The PDK used here is IHP SG13G2 with a modified .lib file: the timing, capacitance and power values were changed, while the .lef, .gds and wire RC files are unchanged. All results below are for the modified .lib, and differ from what the original PDK gives.

<file path="config.mk">
export PLATFORM = ihp-sg13g2
export DESIGN_NAME = hazard_stall_ctrl
export DESIGN_NICKNAME = d
export VERILOG_FILES = /design/src/rtl/hazard_stall_ctrl.sv
export SDC_FILE = /design/constraint.sdc
export NUM_CORES = 1
export LEC_CHECK = 0
export CAP_MARGIN = 20
export CELL_PAD_IN_SITES_DETAIL_PLACEMENT = 0
export CELL_PAD_IN_SITES_GLOBAL_PLACEMENT = 1
export CORE_MARGIN = 25
export CORE_UTILIZATION = 36
export CTS_CLUSTER_DIAMETER = 80
export DETAILED_ROUTE_END_ITERATION = 10
export DONT_BUFFER_PORTS = 1
export LIB_FILES = /design/modified/sg13g2_stdcell_typ_1p20V_25C.lib
export MAX_ROUTING_LAYER = Metal4
export PLACE_DENSITY_LB_ADDON = 0.1
export SYNTH_ARGS = -nofsm -noshare
export SYNTH_HDL_FRONTEND = slang
export SYNTH_SLANG_ARGS = --single-unit
export TNS_END_PERCENT = 50
</file>
<file path="constraint.sdc">
create_clock -name clk -period 1.6 [get_ports clk]
set_clock_uncertainty 0.15 [all_clocks]
set_input_delay 0.08 -clock clk [delete_from_list [all_inputs] [get_ports clk]]
set_output_delay 0.08 -clock clk [all_outputs]
set_load 0.005 [all_outputs]
</file>
<file path="src/rtl/hazard_stall_ctrl.sv">
// ============================================================================
// Module   : hazard_stall_ctrl
// Summary  : Pipeline sequencer for load-use stalls, branch flushes and data-memory
//            handshake. Optional macro STALL_CNT_EN enables the stall counter.
// Revision : 1.0 - initial release
// ============================================================================
`default_nettype none

module hazard_stall_ctrl #(
    parameter int MAX_WAIT = 15,
    parameter int CNT_W    = 16
) (
    input  logic             clk,
    input  logic             reset,
    input  logic [4:0]       IFID_Rs,
    input  logic [4:0]       IFID_Rt,
    input  logic [4:0]       IDEX_Rt,
    input  logic             IDEX_MemRead,
    input  logic             BranchTaken,
    input  logic             MemReadMEM,
    input  logic             MemWriteMEM,
    input  logic             mem_ready,
    output logic             mem_req,
    output logic             PCWrite,
    output logic             IFIDWrite,
    output logic             IFIDFlush,
    output logic             IDEXWrite,
    output logic             IDEXFlush,
    output logic             EXMEMWrite,
    output logic             MEMWBFlush,
    output logic             mem_err,
    output logic [CNT_W-1:0] stall_cnt
);

    localparam logic [7:0] c_max_wait = 8'(MAX_WAIT);

    typedef enum logic [1:0] {
        ST_RUN  = 2'd0,
        ST_WAIT = 2'd1,
        ST_ERR  = 2'd2
    } state_t;

    state_t     r_state, w_next_state;
    logic [7:0] r_wait_cnt, w_next_wait_cnt;
    logic       r_mem_err, w_next_mem_err;
    logic       w_acc, w_lu, w_freeze;

    assign w_acc = MemReadMEM | MemWriteMEM;
    assign w_lu  = IDEX_MemRead && (IDEX_Rt != 5'd0) &&
                   ((IDEX_Rt == IFID_Rs) || (IDEX_Rt == IFID_Rt));

    always_ff @(posedge clk or negedge reset) begin
        if (!reset) begin
            r_state    <= ST_RUN;
            r_wait_cnt <= 8'd0;
            r_mem_err  <= 1'b0;
        end else begin
            r_state    <= w_next_state;
            r_wait_cnt <= w_next_wait_cnt;
            r_mem_err  <= w_next_mem_err;
        end
    end

    always_comb begin
        w_next_state    = r_state;
        w_next_wait_cnt = r_wait_cnt;
        w_next_mem_err  = r_mem_err;
        w_freeze        = 1'b0;
        mem_req         = 1'b0;
        PCWrite         = 1'b1;
        IFIDWrite       = 1'b1;
        IFIDFlush       = 1'b0;
        IDEXWrite       = 1'b1;
        IDEXFlush       = 1'b0;
        EXMEMWrite      = 1'b1;
        MEMWBFlush      = 1'b0;

        case (r_state)
            ST_RUN: begin
                if (w_acc) begin
                    mem_req = 1'b1;
                    if (!mem_ready) begin
                        w_freeze        = 1'b1;
                        w_next_state    = ST_WAIT;
                        w_next_wait_cnt = 8'd1;
                    end
                end
            end
            ST_WAIT: begin
                mem_req = 1'b1;
                if (mem_ready) begin
                    w_next_state    = ST_RUN;
                    w_next_wait_cnt = 8'd0;
                end else begin
                    w_freeze = 1'b1;
                    if (r_wait_cnt == c_max_wait) begin
                        w_next_state   = ST_ERR;
                        w_next_mem_err = 1'b1;
                    end else begin
                        w_next_wait_cnt = r_wait_cnt + 8'd1;
                    end
                end
            end
            ST_ERR: begin
                w_freeze = 1'b1;
            end
            default: begin
                w_next_state = ST_RUN;
            end
        endcase

        // A frozen pipeline keeps its registers, so hazards simply re-resolve on release.
        if (w_freeze) begin
            PCWrite    = 1'b0;
            IFIDWrite  = 1'b0;
            IDEXWrite  = 1'b0;
            EXMEMWrite = 1'b0;
            MEMWBFlush = 1'b1;
        end else if (w_lu) begin
            PCWrite   = 1'b0;
            IFIDWrite = 1'b0;
            IDEXFlush = 1'b1;
        end else if (BranchTaken) begin
            IFIDFlush = 1'b1;
        end
    end

    assign mem_err = r_mem_err;

`ifdef STALL_CNT_EN
    logic [CNT_W-1:0] r_stall_cnt;

    always_ff @(posedge clk or negedge reset) begin
        if (!reset) begin
            r_stall_cnt <= '0;
        end else if (!PCWrite && (r_stall_cnt != {CNT_W{1'b1}})) begin
            r_stall_cnt <= r_stall_cnt + {{(CNT_W-1){1'b0}}, 1'b1};
        end
    end

    assign stall_cnt = r_stall_cnt;
`else
    assign stall_cnt = '0;
`endif

endmodule

`default_nettype wire

</file>
<file path="ihp-sg13g2_excerpts/config.mk">
# Excerpt of ihp-sg13g2/config.mk
# A value set with ?= is a default, which the design's own settings replace.
export DONT_USE_CELLS += \
sg13g2_lgcp_1 \
sg13g2_sighold \
sg13g2_slgcp_1 \
sg13g2_dfrbp_2
export IO_PLACER_V ?= Metal2
export IO_PLACER_H ?= Metal3
export MIN_ROUTING_LAYER    ?= Metal2
export MAX_ROUTING_LAYER    ?= Metal5
</file>
<file path="ihp-sg13g2_excerpts/tech.lef">
# Excerpt of ihp-sg13g2/lef/sg13g2_tech.lef
LAYER Metal1
  TYPE ROUTING ;
  DIRECTION HORIZONTAL ;
  PITCH 0.42 ;
  WIDTH 0.16 ;
END Metal1
LAYER Metal2
  TYPE ROUTING ;
  DIRECTION VERTICAL ;
  PITCH 0.48 ;
  WIDTH 0.20 ;
END Metal2
LAYER Metal3
  TYPE ROUTING ;
  DIRECTION HORIZONTAL ;
  PITCH 0.42 ;
  WIDTH 0.20 ;
END Metal3
LAYER Metal4
  TYPE ROUTING ;
  DIRECTION VERTICAL ;
  PITCH 0.48 ;
  WIDTH 0.20 ;
END Metal4
LAYER Metal5
  TYPE ROUTING ;
  DIRECTION HORIZONTAL ;
  PITCH 0.42 ;
  WIDTH 0.20 ;
END Metal5
# Excerpt of ihp-sg13g2/lef/sg13g2_stdcell.lef
SITE CoreSite
  CLASS CORE ;
  SIZE 0.48 BY 3.78 ;
END CoreSite
</file>
<file path="ihp-sg13g2_excerpts/setRC.tcl">
# Excerpt of ihp-sg13g2/setRC.tcl
# kohm/um and pF/um, for estimates until the routed wires are extracted.
set_layer_rc -layer Metal2 -resistance 2.53519E-03 -capacitance 1.69121E-04
set_layer_rc -layer Metal3 -resistance 1.54329E-03 -capacitance 1.82832E-04
set_layer_rc -layer Metal4 -resistance 6.31424E-04 -capacitance 1.66454E-04
set_layer_rc -layer Metal5 -resistance 6.84051E-04 -capacitance 8.57431E-05
set_wire_rc -signal -resistance 2.07259E-03 -capacitance 1.73072E-04
set_wire_rc -clock -resistance 2.48603E-03 -capacitance 1.44812E-04
</file>
<file path="ihp-sg13g2_excerpts/modified/cells.lib">
/* modified .lib: these are not the original PDK's values */
/* An excerpt, not the whole library; the values are the modified ones that the flow read. Cells:
   for some kinds of gate, the type with the most instances after synthesis of the first run. It
   also covers part of the worst setup path after synthesis of the first run. Delay tables are given
   for some arcs of that path, cut to the rows and columns near its slews and loads. Of an arc's
   conditions, only those that set its delay on the path are kept. Further tables are examples, with
   their first few index points only. Other cells, attributes and tables are omitted. */
/* /design/modified/sg13g2_stdcell_typ_1p20V_25C.lib (modified) */
library (sg13g2_stdcell_typ_1p20V_25C) {
  delay_model : table_lookup;
  capacitive_load_unit (1,pf);
  leakage_power_unit : "1pW";
  time_unit : "1ns";
  voltage_unit : "1V";
  input_threshold_pct_fall : 50;
  input_threshold_pct_rise : 50;
  nom_voltage : 1.2;
  output_threshold_pct_fall : 50;
  output_threshold_pct_rise : 50;
  slew_lower_threshold_pct_fall : 20;
  slew_lower_threshold_pct_rise : 20;
  slew_upper_threshold_pct_fall : 80;
  slew_upper_threshold_pct_rise : 80;
  power_lut_template (POWER_7x7ds1) {
    variable_1 : input_transition_time;
    variable_2 : total_output_net_capacitance;
  }
  lu_table_template (TIMING_DELAY_7x7ds1) {
    variable_1 : input_net_transition;
    variable_2 : total_output_net_capacitance;
  }
  power_lut_template (passive_POWER_7x1ds1) {
    variable_1 : input_transition_time;
  }
  cell (sg13g2_a21o_1) {
    area : 12.7008;
    cell_leakage_power : 61.7354;
    pin (X) {
      direction : "output";
      function : "((A1*A2)+B1)";
      timing () {
        related_pin : "A2";
        timing_sense : positive_unate;
        timing_type : combinational;
        when : "!B1";
        cell_fall (TIMING_DELAY_7x7ds1) {
          index_1 ("0.0186, 0.0966");
          index_2 ("0.001, 0.0234");
          values ( \
            "0.0633484, 0.103971", \
            "0.0830365, 0.124073" \
          );
        }
      }
    }
    pin (A1) {
      direction : "input";
      capacitance : 0.00266323;
    }
    pin (A2) {
      direction : "input";
      capacitance : 0.00275119;
    }
    pin (B1) {
      direction : "input";
      capacitance : 0.002579;
    }
  }
  cell (sg13g2_and2_2) {
    area : 10.8864;
    cell_leakage_power : 136.708;
    pin (X) {
      direction : "output";
      function : "(A*B)";
      timing () {
        related_pin : "B";
        timing_sense : positive_unate;
        timing_type : combinational;
        cell_rise (TIMING_DELAY_7x7ds1) {
          index_1 ("0.0186, 0.0966");
          index_2 ("0.001, 0.0468");
          values ( \
            "0.0578757, 0.110026", \
            "0.0803906, 0.133014" \
          );
        }
      }
    }
    pin (A) {
      direction : "input";
      capacitance : 0.00253864;
    }
    pin (B) {
      direction : "input";
      capacitance : 0.00255322;
    }
  }
  cell (sg13g2_and4_2) {
    area : 16.3296;
    pin (X) {
      direction : "output";
      function : "(A*B*C*D)";
      timing () {
        related_pin : "B";
        timing_sense : positive_unate;
        timing_type : combinational;
        cell_rise (TIMING_DELAY_7x7ds1) {
          index_1 ("0.0186, 0.0966");
          index_2 ("0.001, 0.0468");
          values ( \
            "0.104418, 0.171091", \
            "0.125139, 0.191769" \
          );
        }
      }
    }
    pin (A) {
      direction : "input";
      capacitance : 0.00237367;
    }
    pin (B) {
      direction : "input";
      capacitance : 0.00249258;
    }
    pin (C) {
      direction : "input";
      capacitance : 0.00249039;
    }
    pin (D) {
      direction : "input";
      capacitance : 0.0024971;
    }
  }
  cell (sg13g2_buf_1) {
    area : 7.2576;
    cell_leakage_power : 56.2617;
    pin (X) {
      direction : "output";
      function : "A";
      timing () {
        related_pin : "A";
        timing_sense : positive_unate;
        timing_type : combinational;
        cell_rise (TIMING_DELAY_7x7ds1) {
          index_1 ("0.0186, 0.0966, 0.174");
          index_2 ("0.001, 0.0234, 0.039");
          values ( \
            "0.0367787, 0.0853331, 0.117579", \
            "0.061401, 0.110429, 0.142727", \
            "0.0768031, 0.126376, 0.158614" \
          );
        }
      }
      internal_power () {
        related_pin : "A";
        rise_power (POWER_7x7ds1) {
          index_1 ("0.0186, 0.0966, 0.174");
          index_2 ("0.001, 0.0234");
          values ( \
            "0.00600014, 0.00643064", \
            "0.0057152, 0.00606807", \
            "0.00575509, 0.00601395" \
          );
        }
      }
    }
    pin (A) {
      direction : "input";
      capacitance : 0.00176544;
    }
  }
  cell (sg13g2_dfrbpq_1) {
    area : 48.9888;
    cell_leakage_power : 331.835;
    pin (Q) {
      direction : "output";
      function : "IQ";
      timing () {
        related_pin : "CLK";
        timing_sense : non_unate;
        timing_type : rising_edge;
        cell_rise (TIMING_DELAY_7x7ds1) {
          index_1 ("0.0186, 0.0966");
          index_2 ("0.001, 0.0234");
          values ( \
            "0.15006, 0.212694", \
            "0.186128, 0.249314" \
          );
        }
      }
    }
    pin (CLK) {
      direction : "input";
      capacitance : 0.00207726;
      internal_power () {
        rise_power (passive_POWER_7x1ds1) {
          index_1 ("0.0186, 0.0966, 0.174");
          values ( \
            "0.00972118, 0.00938124, 0.00940447" \
          );
        }
      }
    }
    pin (D) {
      direction : "input";
      capacitance : 0.00106471;
    }
    pin (RESET_B) {
      direction : "input";
      capacitance : 0.00381499;
    }
    ff (IQ,IQN) {
      clear : "RESET_B'";
      clocked_on : "CLK";
      next_state : "D";
    }
  }
  cell (sg13g2_inv_1) {
    area : 5.4432;
    cell_leakage_power : 37.8019;
    pin (Y) {
      direction : "output";
      function : "!(A)";
      timing () {
        related_pin : "A";
        timing_sense : negative_unate;
        timing_type : combinational;
        cell_rise (TIMING_DELAY_7x7ds1) {
          index_1 ("0.0186, 0.0966, 0.174");
          index_2 ("0.001, 0.0234, 0.039");
          values ( \
            "0.0158348, 0.0653706, 0.0986655", \
            "0.0306717, 0.0980818, 0.132703", \
            "0.0380837, 0.123993, 0.162652" \
          );
        }
      }
    }
    pin (A) {
      direction : "input";
      capacitance : 0.00232263;
    }
  }
  cell (sg13g2_nand2_1) {
    area : 7.2576;
    cell_leakage_power : 64.9965;
    pin (Y) {
      direction : "output";
      function : "!(A*B)";
    }
    pin (A) {
      direction : "input";
      capacitance : 0.00317452;
    }
    pin (B) {
      direction : "input";
      capacitance : 0.00327593;
    }
  }
  cell (sg13g2_nand3_1) {
    area : 9.072;
    pin (Y) {
      direction : "output";
      function : "!(A*B*C)";
      timing () {
        related_pin : "C";
        timing_sense : negative_unate;
        timing_type : combinational;
        cell_fall (TIMING_DELAY_7x7ds1) {
          index_1 ("0.0186, 0.0966, 0.174");
          index_2 ("0.001, 0.0234");
          values ( \
            "0.0440063, 0.148235", \
            "0.0638275, 0.172298", \
            "0.0769145, 0.192641" \
          );
        }
      }
    }
    pin (A) {
      direction : "input";
      capacitance : 0.00316775;
    }
    pin (B) {
      direction : "input";
      capacitance : 0.00331044;
    }
    pin (C) {
      direction : "input";
      capacitance : 0.00327709;
    }
  }
  cell (sg13g2_nor3_1) {
    area : 9.072;
    cell_leakage_power : 47.5421;
    pin (Y) {
      direction : "output";
      function : "!(A+B+C)";
      timing () {
        related_pin : "A";
        timing_sense : negative_unate;
        timing_type : combinational;
        cell_rise (TIMING_DELAY_7x7ds1) {
          index_1 ("0.0186, 0.0966");
          index_2 ("0.001, 0.0234");
          values ( \
            "0.0568073, 0.203945", \
            "0.0757316, 0.224208" \
          );
        }
      }
    }
    pin (A) {
      direction : "input";
      capacitance : 0.00349274;
    }
    pin (B) {
      direction : "input";
      capacitance : 0.00350582;
    }
    pin (C) {
      direction : "input";
      capacitance : 0.00336256;
    }
  }
  cell (sg13g2_o21ai_1) {
    area : 9.072;
    cell_leakage_power : 106.378;
    pin (Y) {
      direction : "output";
      function : "!((A1+A2)*B1)";
      timing () {
        related_pin : "A1";
        timing_sense : negative_unate;
        timing_type : combinational;
        cell_rise (TIMING_DELAY_7x7ds1) {
          index_1 ("0.0186, 0.0966, 0.174");
          index_2 ("0.001, 0.0234, 0.039");
          values ( \
            "0.051468, 0.172193, 0.254858", \
            "0.0734182, 0.197145, 0.280027", \
            "0.0876907, 0.218499, 0.301685" \
          );
        }
      }
      internal_power () {
        related_pin : "B1";
        rise_power (POWER_7x7ds1) {
          index_1 ("0.0186, 0.0966, 0.174");
          index_2 ("0.001, 0.0234, 0.039");
          values ( \
            "0.00191602, 0.00249704, 0.00248842", \
            "0.0017425, 0.00223001, 0.0022741", \
            "0.00191025, 0.00206635, 0.00222062" \
          );
        }
      }
    }
    pin (A1) {
      direction : "input";
      capacitance : 0.00377614;
    }
    pin (A2) {
      direction : "input";
      capacitance : 0.00374147;
    }
    pin (B1) {
      direction : "input";
      capacitance : 0.00359479;
    }
  }
  cell (sg13g2_or4_1) {
    area : 14.5152;
    cell_leakage_power : 63.2956;
    pin (X) {
      direction : "output";
      function : "(A+B+C+D)";
      timing () {
        related_pin : "A";
        timing_sense : positive_unate;
        timing_type : combinational;
        cell_rise (TIMING_DELAY_7x7ds1) {
          index_1 ("0.0186, 0.0966, 0.174");
          index_2 ("0.001, 0.0234");
          values ( \
            "0.055391, 0.112497", \
            "0.0907166, 0.147697", \
            "0.115127, 0.17312" \
          );
        }
      }
    }
    pin (A) {
      direction : "input";
      capacitance : 0.00214792;
    }
    pin (B) {
      direction : "input";
      capacitance : 0.00207263;
    }
    pin (C) {
      direction : "input";
      capacitance : 0.00204544;
    }
    pin (D) {
      direction : "input";
      capacitance : 0.0019773;
    }
  }
  cell (sg13g2_tielo) {
    area : 7.2576;
    cell_leakage_power : 23.1392;
    pin (L_LO) {
      direction : "output";
      function : "0";
    }
  }
  cell (sg13g2_xor2_1) {
    area : 14.5152;
    cell_leakage_power : 72.0786;
    pin (X) {
      direction : "output";
      function : "(A^B)";
      timing () {
        related_pin : "A";
        timing_sense : non_unate;
        timing_type : combinational;
        cell_rise (TIMING_DELAY_7x7ds1) {
          index_1 ("0.0186, 0.0966");
          index_2 ("0.001, 0.0234");
          values ( \
            "0.0634243, 0.20592", \
            "0.0943268, 0.241668" \
          );
        }
      }
    }
    pin (A) {
      direction : "input";
      capacitance : 0.00637725;
    }
    pin (B) {
      direction : "input";
      capacitance : 0.00570053;
    }
  }
}
</file>
The following results are with the modified .lib, not the original.
======== Cells and area after synthesis of the first run, for the excerpt's cell types ========
cells by type
  library cell                  number  area (um2)
  buf_1                         19      137.9
  dfrbpq_1                      11      538.9
  o21ai_1                       11      99.8
  nand2_1                       10      72.6
  nand3_1                       8       72.6
  nor3_1                        7       63.5
  xor2_1                        6       87.1
  a21o_1                        6       76.2
  inv_1                         6       32.7
  and2_2                        2       21.8
  and4_2                        1       16.3
  or4_1                         1       14.5
  tielo                         1       7.3
  types not in the excerpt (9)  21      215.9
  all cells                     110     1456.9

======== Worst setup path after synthesis of the first run, arc by arc ========
No wires, ideal clock.
start of the path
  path type ............................... register to register
  launch clock arrival .................... 0.0000 ns
arc by arc
  library cell  timing arc  transitions  slew at the input (ns)  load (pF)  cell delay (ns)  output arrival (ns)
  dfrbpq_1      CLK->Q      rise->rise   0.0000                  0.0155     0.1820           0.1820
  and4_2        B->X        rise->rise   0.0700                  0.0121     0.1342           0.3161
  and2_2        B->X        rise->rise   0.0401                  0.0166     0.0819           0.3980
  nand3_1       C->Y        rise->fall   0.0353                  0.0060     0.0716           0.4696
  a21o_1        A2->X       fall->fall   0.0645                  0.0027     0.0780           0.5477
  a21o_1        A2->X       fall->fall   0.0172                  0.0011     0.0631           0.6108
end of the path
  arrival time ............................ 0.6108 ns
  required time ........................... 1.3391 ns
  setup slack ............................. 0.7283 ns

The following results are with the modified .lib, not the original.
==> qor.yml, run 1 <==
route:
  drc: 0
  avgViaCountPerCell: 5.708
  ant_nets: 0
  first_pass_iters: 3
  routed_wl_um: 3409
  route.detailed.wl_per_inst_um: 30.17
  via_count: 645
  drtIter0Drc: 24
critical_path:
  crit_type: "reg -> out"
  r2r_setup_slack_ps: 640
  crit_family: "compound AO/OA/AOI/OAI gates"
  endpoint_kind: "primary output"
  worstPathMaxFanout: 5
  worstPathCellList: "inv_1 > a21oi_1 > a22oi_1 > inv_1 > nor3_1"
  path_buf_inv: 2
  rr_worst_depth: 5
  critical_path_depth: 5
  r2r-end: "r_wait_cnt[5]"
  r2r_start: "r_state[0]"
  arrival_ps: 820
  crit_end: "IFIDFlush"
  cp.required_ps: 1370
  cpMostUsedCell: "inv_1"
  crit_path_start_kind: "flop"
  cp_slowest_cell: "dfrbpq_1"
  startpoint: "r_state[0]"
  critical_path.max_stage_delay_ps: 190
die:
  coreArea_um2: 3803
  num_rows: 16
  tap_cells: 0
  die_area_um2: 12910
  ios: 47
  floorplan.initialDensity_pct: 38.31
  die_y_um: 113.6
  die-width_um: 113.6
power_and_ir_drop:
  cellPowerDensity_nw_per_um2: 341.2
  power.leakage_nw: 62.13
  switching_share_pct: 19.68
  power_switching_mw: 0.1008
  p_seq_share_pct: 67.9
  pwr-share-comb_pct: 14.2
  internal_power_mw: 0.4112
  clkPwrFrac_pct: 17.9
  ir_worst_vdd_v: 0.001206
placement:
  dpl.hpwl_um: 2829
  placed_cells: 106
  place_ws_ps: 647.6
  portBuffers: 0
  gp_routability_congestion: 0.7320
global_route:
  metal4_usage_pct: 0
  antenna_found_initial: 0
  first_global_vias: 694
  metal2_usage_pct: 9.313
  grt-ovfl-total: 0
  top_usage_layer: "Metal2"
  grt_pass1_wl_um: 4953
  metal3_usage_pct: 5.963
  grt.total_usage_pct: 5.175
  grt_max_degree: 12
synth:
  synth-simple-area-share_pct: 24.91
  yosysSeqAreaShare_pct: 36.99
  ys_seq_elements: 11
  syn_area_um2: 1457
  synth.distinct_cells: 22
  syn_avg_cell_area_um2: 13.25
  synth_compound_area_share_pct: 15.94
  synth_xor_area_share_pct: 9.963
  synth_comb_area_leader: "simple AND/OR/NAND/NOR gates"
  yosys_warnings: 1
  synth_ff_type: "dfrbpq_1"
  muxShareOfSynthArea_pct: 0
  netlist_instances: 110
finish:
  layout.cells.non_filler: 113
  area_delta_synth_final_pct: 2.989
  post-route-util_pct: 39.46
  drive_gt1_share_pct: 7.080
  diodes: 0
  final_nets: 136
flow_run:
  max_cap_viol_count: 0
sta:
  tightest_slew_ps: 171.9
  whs_ps: 61.52
  finalCritPeriodShare_pct: 65.66
  rsz0062_at_grt: "no"
  fmax_ghz: 0.9519
  hold_viol_final: 0
  fin_setup_tns_ps: 0
  setup_violations: 0
  fin_ws_ps: 549.4
  slew_headroom_pct: 93.15
  finalMaxSlewViolations: 0
  drv_fanout: 0
  fin_crit_ps: 1051
clock_network:
  cts_root_buffer: "buf_2"
  numCtsBuffers: 3
  path_clk_slew_ps: 50
  clock_latency_ps: 120
  cts_tree: "built"
  clockBufferDepth: 2
  numClockSinks: 11
  h-tree-depth: 1
  post_cts_resized: 0
worst_hold_path:
  holdCritStartpoint: "BranchTaken"
  min_path_type: "in -> out"
outcome:
  status: "finished clean"
routing by layer:
layer / wire (µm) / part of all wire, % / vias up
Metal5: 0 / 0 / -
Metal4: 25 / 0.73 / 0
Metal3: 1512 / 44 / 7
Metal2: 1871 / 55 / 287
Metal1: - / - / 351
worst min path at each step:
stage                         end  cells past startpoint  slack (ps)
finish                  IFIDFlush                      2          60
detailed placement  r_wait_cnt[0]                      1           3
CTS                     IFIDFlush                      2          70
global placement    r_wait_cnt[0]                      1           6
floorplan           r_wait_cnt[0]                      1          -3
global route            IFIDFlush                      2          70
sequential cells by signal (all words and copies together), names as in the netlist:
register,count
r_wait_cnt,8
mem_err,1
r_state,2
power groups by stage:
stage                     Sequential [mW]  Combinational (mW)  Clock [mW]
after detailed placement            0.352              0.0628           0
after global placement              0.352              0.0621           0
after floorplan                     0.349              0.0617           0
after global routing                0.349              0.0821       0.108
final                               0.348              0.0729      0.0915
after CTS                           0.347              0.0701      0.0953
placed cells by master (no fill, tap or decap), drive strengths merged, types with 2 or more instances in the layout:
| master | netlist | layout |
|---|---|---|
| buf | 19 | 4 |
| dfrbpq | 11 | 11 |
| nor3 | 7 | 7 |
| inv | 6 | 7 |
| o21ai | 11 | 11 |
| and2 | 4 | 4 |
| a21oi | 5 | 5 |
| tielo | 1 | 16 |
| xnor2 | 4 | 4 |
| nand3 | 8 | 8 |
| a21o | 6 | 6 |
| nand2 | 11 | 11 |
| nor2 | 5 | 5 |
| dlygate4sd3 | 0 | 2 |
| xor2 | 6 | 6 |
through the flow:
step	area, µm²	power, mW
floorplan	1566	0.4111
global placement	1428	0.4140
detailed placement	1428	0.4152
CTS	1493	0.5127
global route	1501	0.5390
finish	1501	0.5120
logic make-up (layout without fill, tap and decap cells):
family	count (synthesis)	after routing
AOI/OAI and AO/OA	23	23
other	1	16
DFF	11	11
buffers and inverters	25	13
xor gates and xnor gates	10	10
and+or+nand+nor	40	40
area by class of cell:
type / count / area, µm²
Inverter: 6 / 32.66
Multi-Input combinational cell: 73 / 740.3
Clock inverter: 1 / 5.443
Clock buffer: 3 / 27.22
Fill cell: 248 / 2302
Timing Repair Buffer: 3 / 39.92
Sequential cell: 11 / 538.9
Tie cell: 16 / 116.1
cells in the mapped netlist, drive strengths merged, types with 4 or more instances:
master | number | area, µm²
buf | 19 | 137.9
dfrbpq | 11 | 538.9
nand2 | 11 | 83.46
o21ai | 11 | 99.79
nand3 | 8 | 72.58
nor3 | 7 | 63.50
a21o | 6 | 76.20
inv | 6 | 32.66
xor2 | 6 | 87.09
a21oi | 5 | 45.36
nor2 | 5 | 36.29
and2 | 4 | 39.92
xnor2 | 4 | 58.06
repair_timing:
item	in CTS	in global routing
hold buffers	2	0
setup buffers	0	0
hold endpoints to repair	14	0
endpoints found under the setup margin	0	0
Note: power is estimated with default switching activity, not from simulation.
==> run 2, diff against run 1 <==
==> constraint.sdc (replaced) <==
create_clock -name clk -period 1 [get_ports clk]
set_clock_uncertainty 0.15 [all_clocks]
set_input_delay 0.05 -clock clk [delete_from_list [all_inputs] [get_ports clk]]
set_output_delay 0.05 -clock clk [all_outputs]
set_load 0.005 [all_outputs]
The following results are with the modified .lib, not the original.
==> qor.yml, run 2 (synthesis gave the netlist of run 1 again) <==
outcome:
  status: "finished clean"
worst_hold_path:
  hold_path_depth: 2
  whs_endpoint: "IFIDFlush"
  min_path_type: "in -> out"
  holdCritStartpoint: "BranchTaken"
sta:
  fmax_ghz: 1.058
  finalMaxSlewViolations: 0
  tightest_slew_ps: 140.6
  finalCritPeriodShare_pct: 94.50
  drv_fanout: 0
  hold_viol_final: 0
  rsz0062_at_grt: "no"
  fin_crit_ps: 945.0
  setup_violations: 0
  fin_setup_tns_ps: 0
  whs_ps: 1.562
  slew_headroom_pct: 94.39
global_route:
  grt-ovfl-total: 0
  grt.total_usage_pct: 5.198
  first_global_vias: 680
  grt_max_degree: 12
  grt_pass1_wl_um: 4968
  antenna_found_initial: 0
route:
  wl_metal2_um: 1949
  first_pass_iters: 4
  dr_wl_metal3_um: 1461
  ant_nets: 0
  via_count: 652
  drc: 0
  avgViaCountPerCell: 5.525
  route.detailed.wl_per_inst_um: 29.18
  routed_wl_um: 3443
  dr_wl_metal4_um: 33
  drtIter0Drc: 22
critical_path:
  cp.required_ps: 860
  critical_path.max_stage_delay_ps: 220
  r2r_setup_slack_ps: 50
  rr_worst_depth: 5
  r2r_start: "r_wait_cnt[1]"
  crit_type: "reg -> reg"
  cp_slowest_cell: "dfrbpq_1"
  worstPathCellList: "and4_2 > and2_2 > nand3_1 > a21o_1 > a21o_1"
  worstPathMaxFanout: 5
  crit_path_start_kind: "flop"
  cpMostUsedCell: "a21o_1"
  endpoint_kind: "flop"
  arrival_ps: 800
  r2r-end: "r_wait_cnt[7]"
die:
  die_y_um: 113.6
  die-width_um: 113.6
  coreArea_um2: 3803
  ios: 47
  tap_cells: 0
  floorplan.initialDensity_pct: 38.31
  num_rows: 16
  die_area_um2: 12910
clock_network:
  cts_tree: "built"
  clock_latency_ps: 120
  path_clk_slew_ps: 50
  clockBufferDepth: 2
  h-tree-depth: 1
  post-cts-setup-buffers: 0
  numCtsBuffers: 3
  numClockSinks: 11
  cts_root_buffer: "buf_2"
power_and_ir_drop:
  power_switching_mw: 0.1657
  p_seq_share_pct: 66.5
  ir_worst_vdd_v: 0.001950
  clkPwrFrac_pct: 17.8
  power.total_mw: 0.8289
  power.leakage_nw: 59.69
  pwr-share-comb_pct: 15.6
  internal_power_mw: 0.6632
  switching_share_pct: 19.98
  cellPowerDensity_nw_per_um2: 533.7
finish:
  most-common-layout-cells: "tielo (16), o21ai_1 (11), dfrbpq_1 (11), nand2_1 (10), nand3_1 (8)"
  layout.cells.non_filler: 118
  nFillCells: 263
  area_delta_synth_final_pct: 6.601
  final_nets: 141
  regMostFlops: "r_wait_cnt"
  diodes: 0
  final_common_cell: "tielo"
  largest_reg_flops: 8
  drive_gt1_share_pct: 8.475
placement:
  gp_routability_congestion: 0.7233
  dpl.hpwl_um: 2846
  placed_cells: 111
  portBuffers: 0
flow_run:
  max_cap_viol_count: 0
## run 2: metal layers
| metal | GRT usage [%] | up-vias | share of wire, % |
|---|---|---|---|
| Metal4 | 0 | 0 | 0.96 |
| Metal1 | - | 363 | - |
| Metal5 | - | - | 0 |
| Metal3 | 5.621 | 8 | 42 |
| Metal2 | 9.839 | 281 | 57 |
## run 2: cell type report
| cell class | count | area, µm² | area share [%] |
|---|---|---|---|
| Sequential cell | 11 | 538.9 | 34.70 |
| Timing Repair Buffer | 8 | 76.20 | 4.907 |
| Multi-Input combinational cell | 73 | 756.6 | 48.71 |
| Tie cell | 16 | 116.1 | 7.477 |
| Inverter | 6 | 32.66 | 2.103 |
| Clock inverter | 1 | 5.443 | 0.3505 |
| Clock buffer | 3 | 27.22 | 1.752 |
## run 2: timing repair
| item | in CTS | in global routing |
|---|---|---|
| hold buffers | 2 | 0 |
| endpoints found under the hold margin | 14 | 0 |
| resized for setup | 0 | 2 |
| setup endpoints to repair | 0 | 3 |
## run 2: worst max path at each step
stage                                to     startpoint  slack (ps)  cells past startpoint
after floorplan           r_wait_cnt[7]  r_wait_cnt[1]         130                      5
after global placement    r_wait_cnt[2]  r_wait_cnt[4]         100                      5
after detailed placement  r_wait_cnt[7]  r_wait_cnt[1]          90                      5
after CTS                     IFIDFlush     r_state[0]          30                      5
after global routing      r_wait_cnt[7]  r_wait_cnt[1]           2                      5
final                     r_wait_cnt[7]  r_wait_cnt[1]          50                      5
## run 2: power by group through the flow
stage	registers (mW)	logic [mW]	clock network, mW
floorplan	0.559	0.0986	0
global placement	0.558	0.111	0
detailed placement	0.558	0.111	0
CTS	0.551	0.124	0.152
global route	0.552	0.144	0.168
finish	0.552	0.130	0.148
## run 2: worst max-delay path, delay by kind of cell, from the launching register on
family,cells,cell delay [ps]
DFF,1,220
AOI/OAI and AO/OA,2,150
and+or+nand+nor,3,320
## run 2: through the flow
step	util [%]	setup WS, ps	instance area (µm²)
6_report	40.84	54.99	1553
3_3_place_gp	38.50	98.33	1464
2_1_floorplan	-	128.3	1566
4_1_cts	40.22	32.81	1530
5_1_grt	40.84	2.119	1553
3_5_place_dp	38.50	87.71	1464
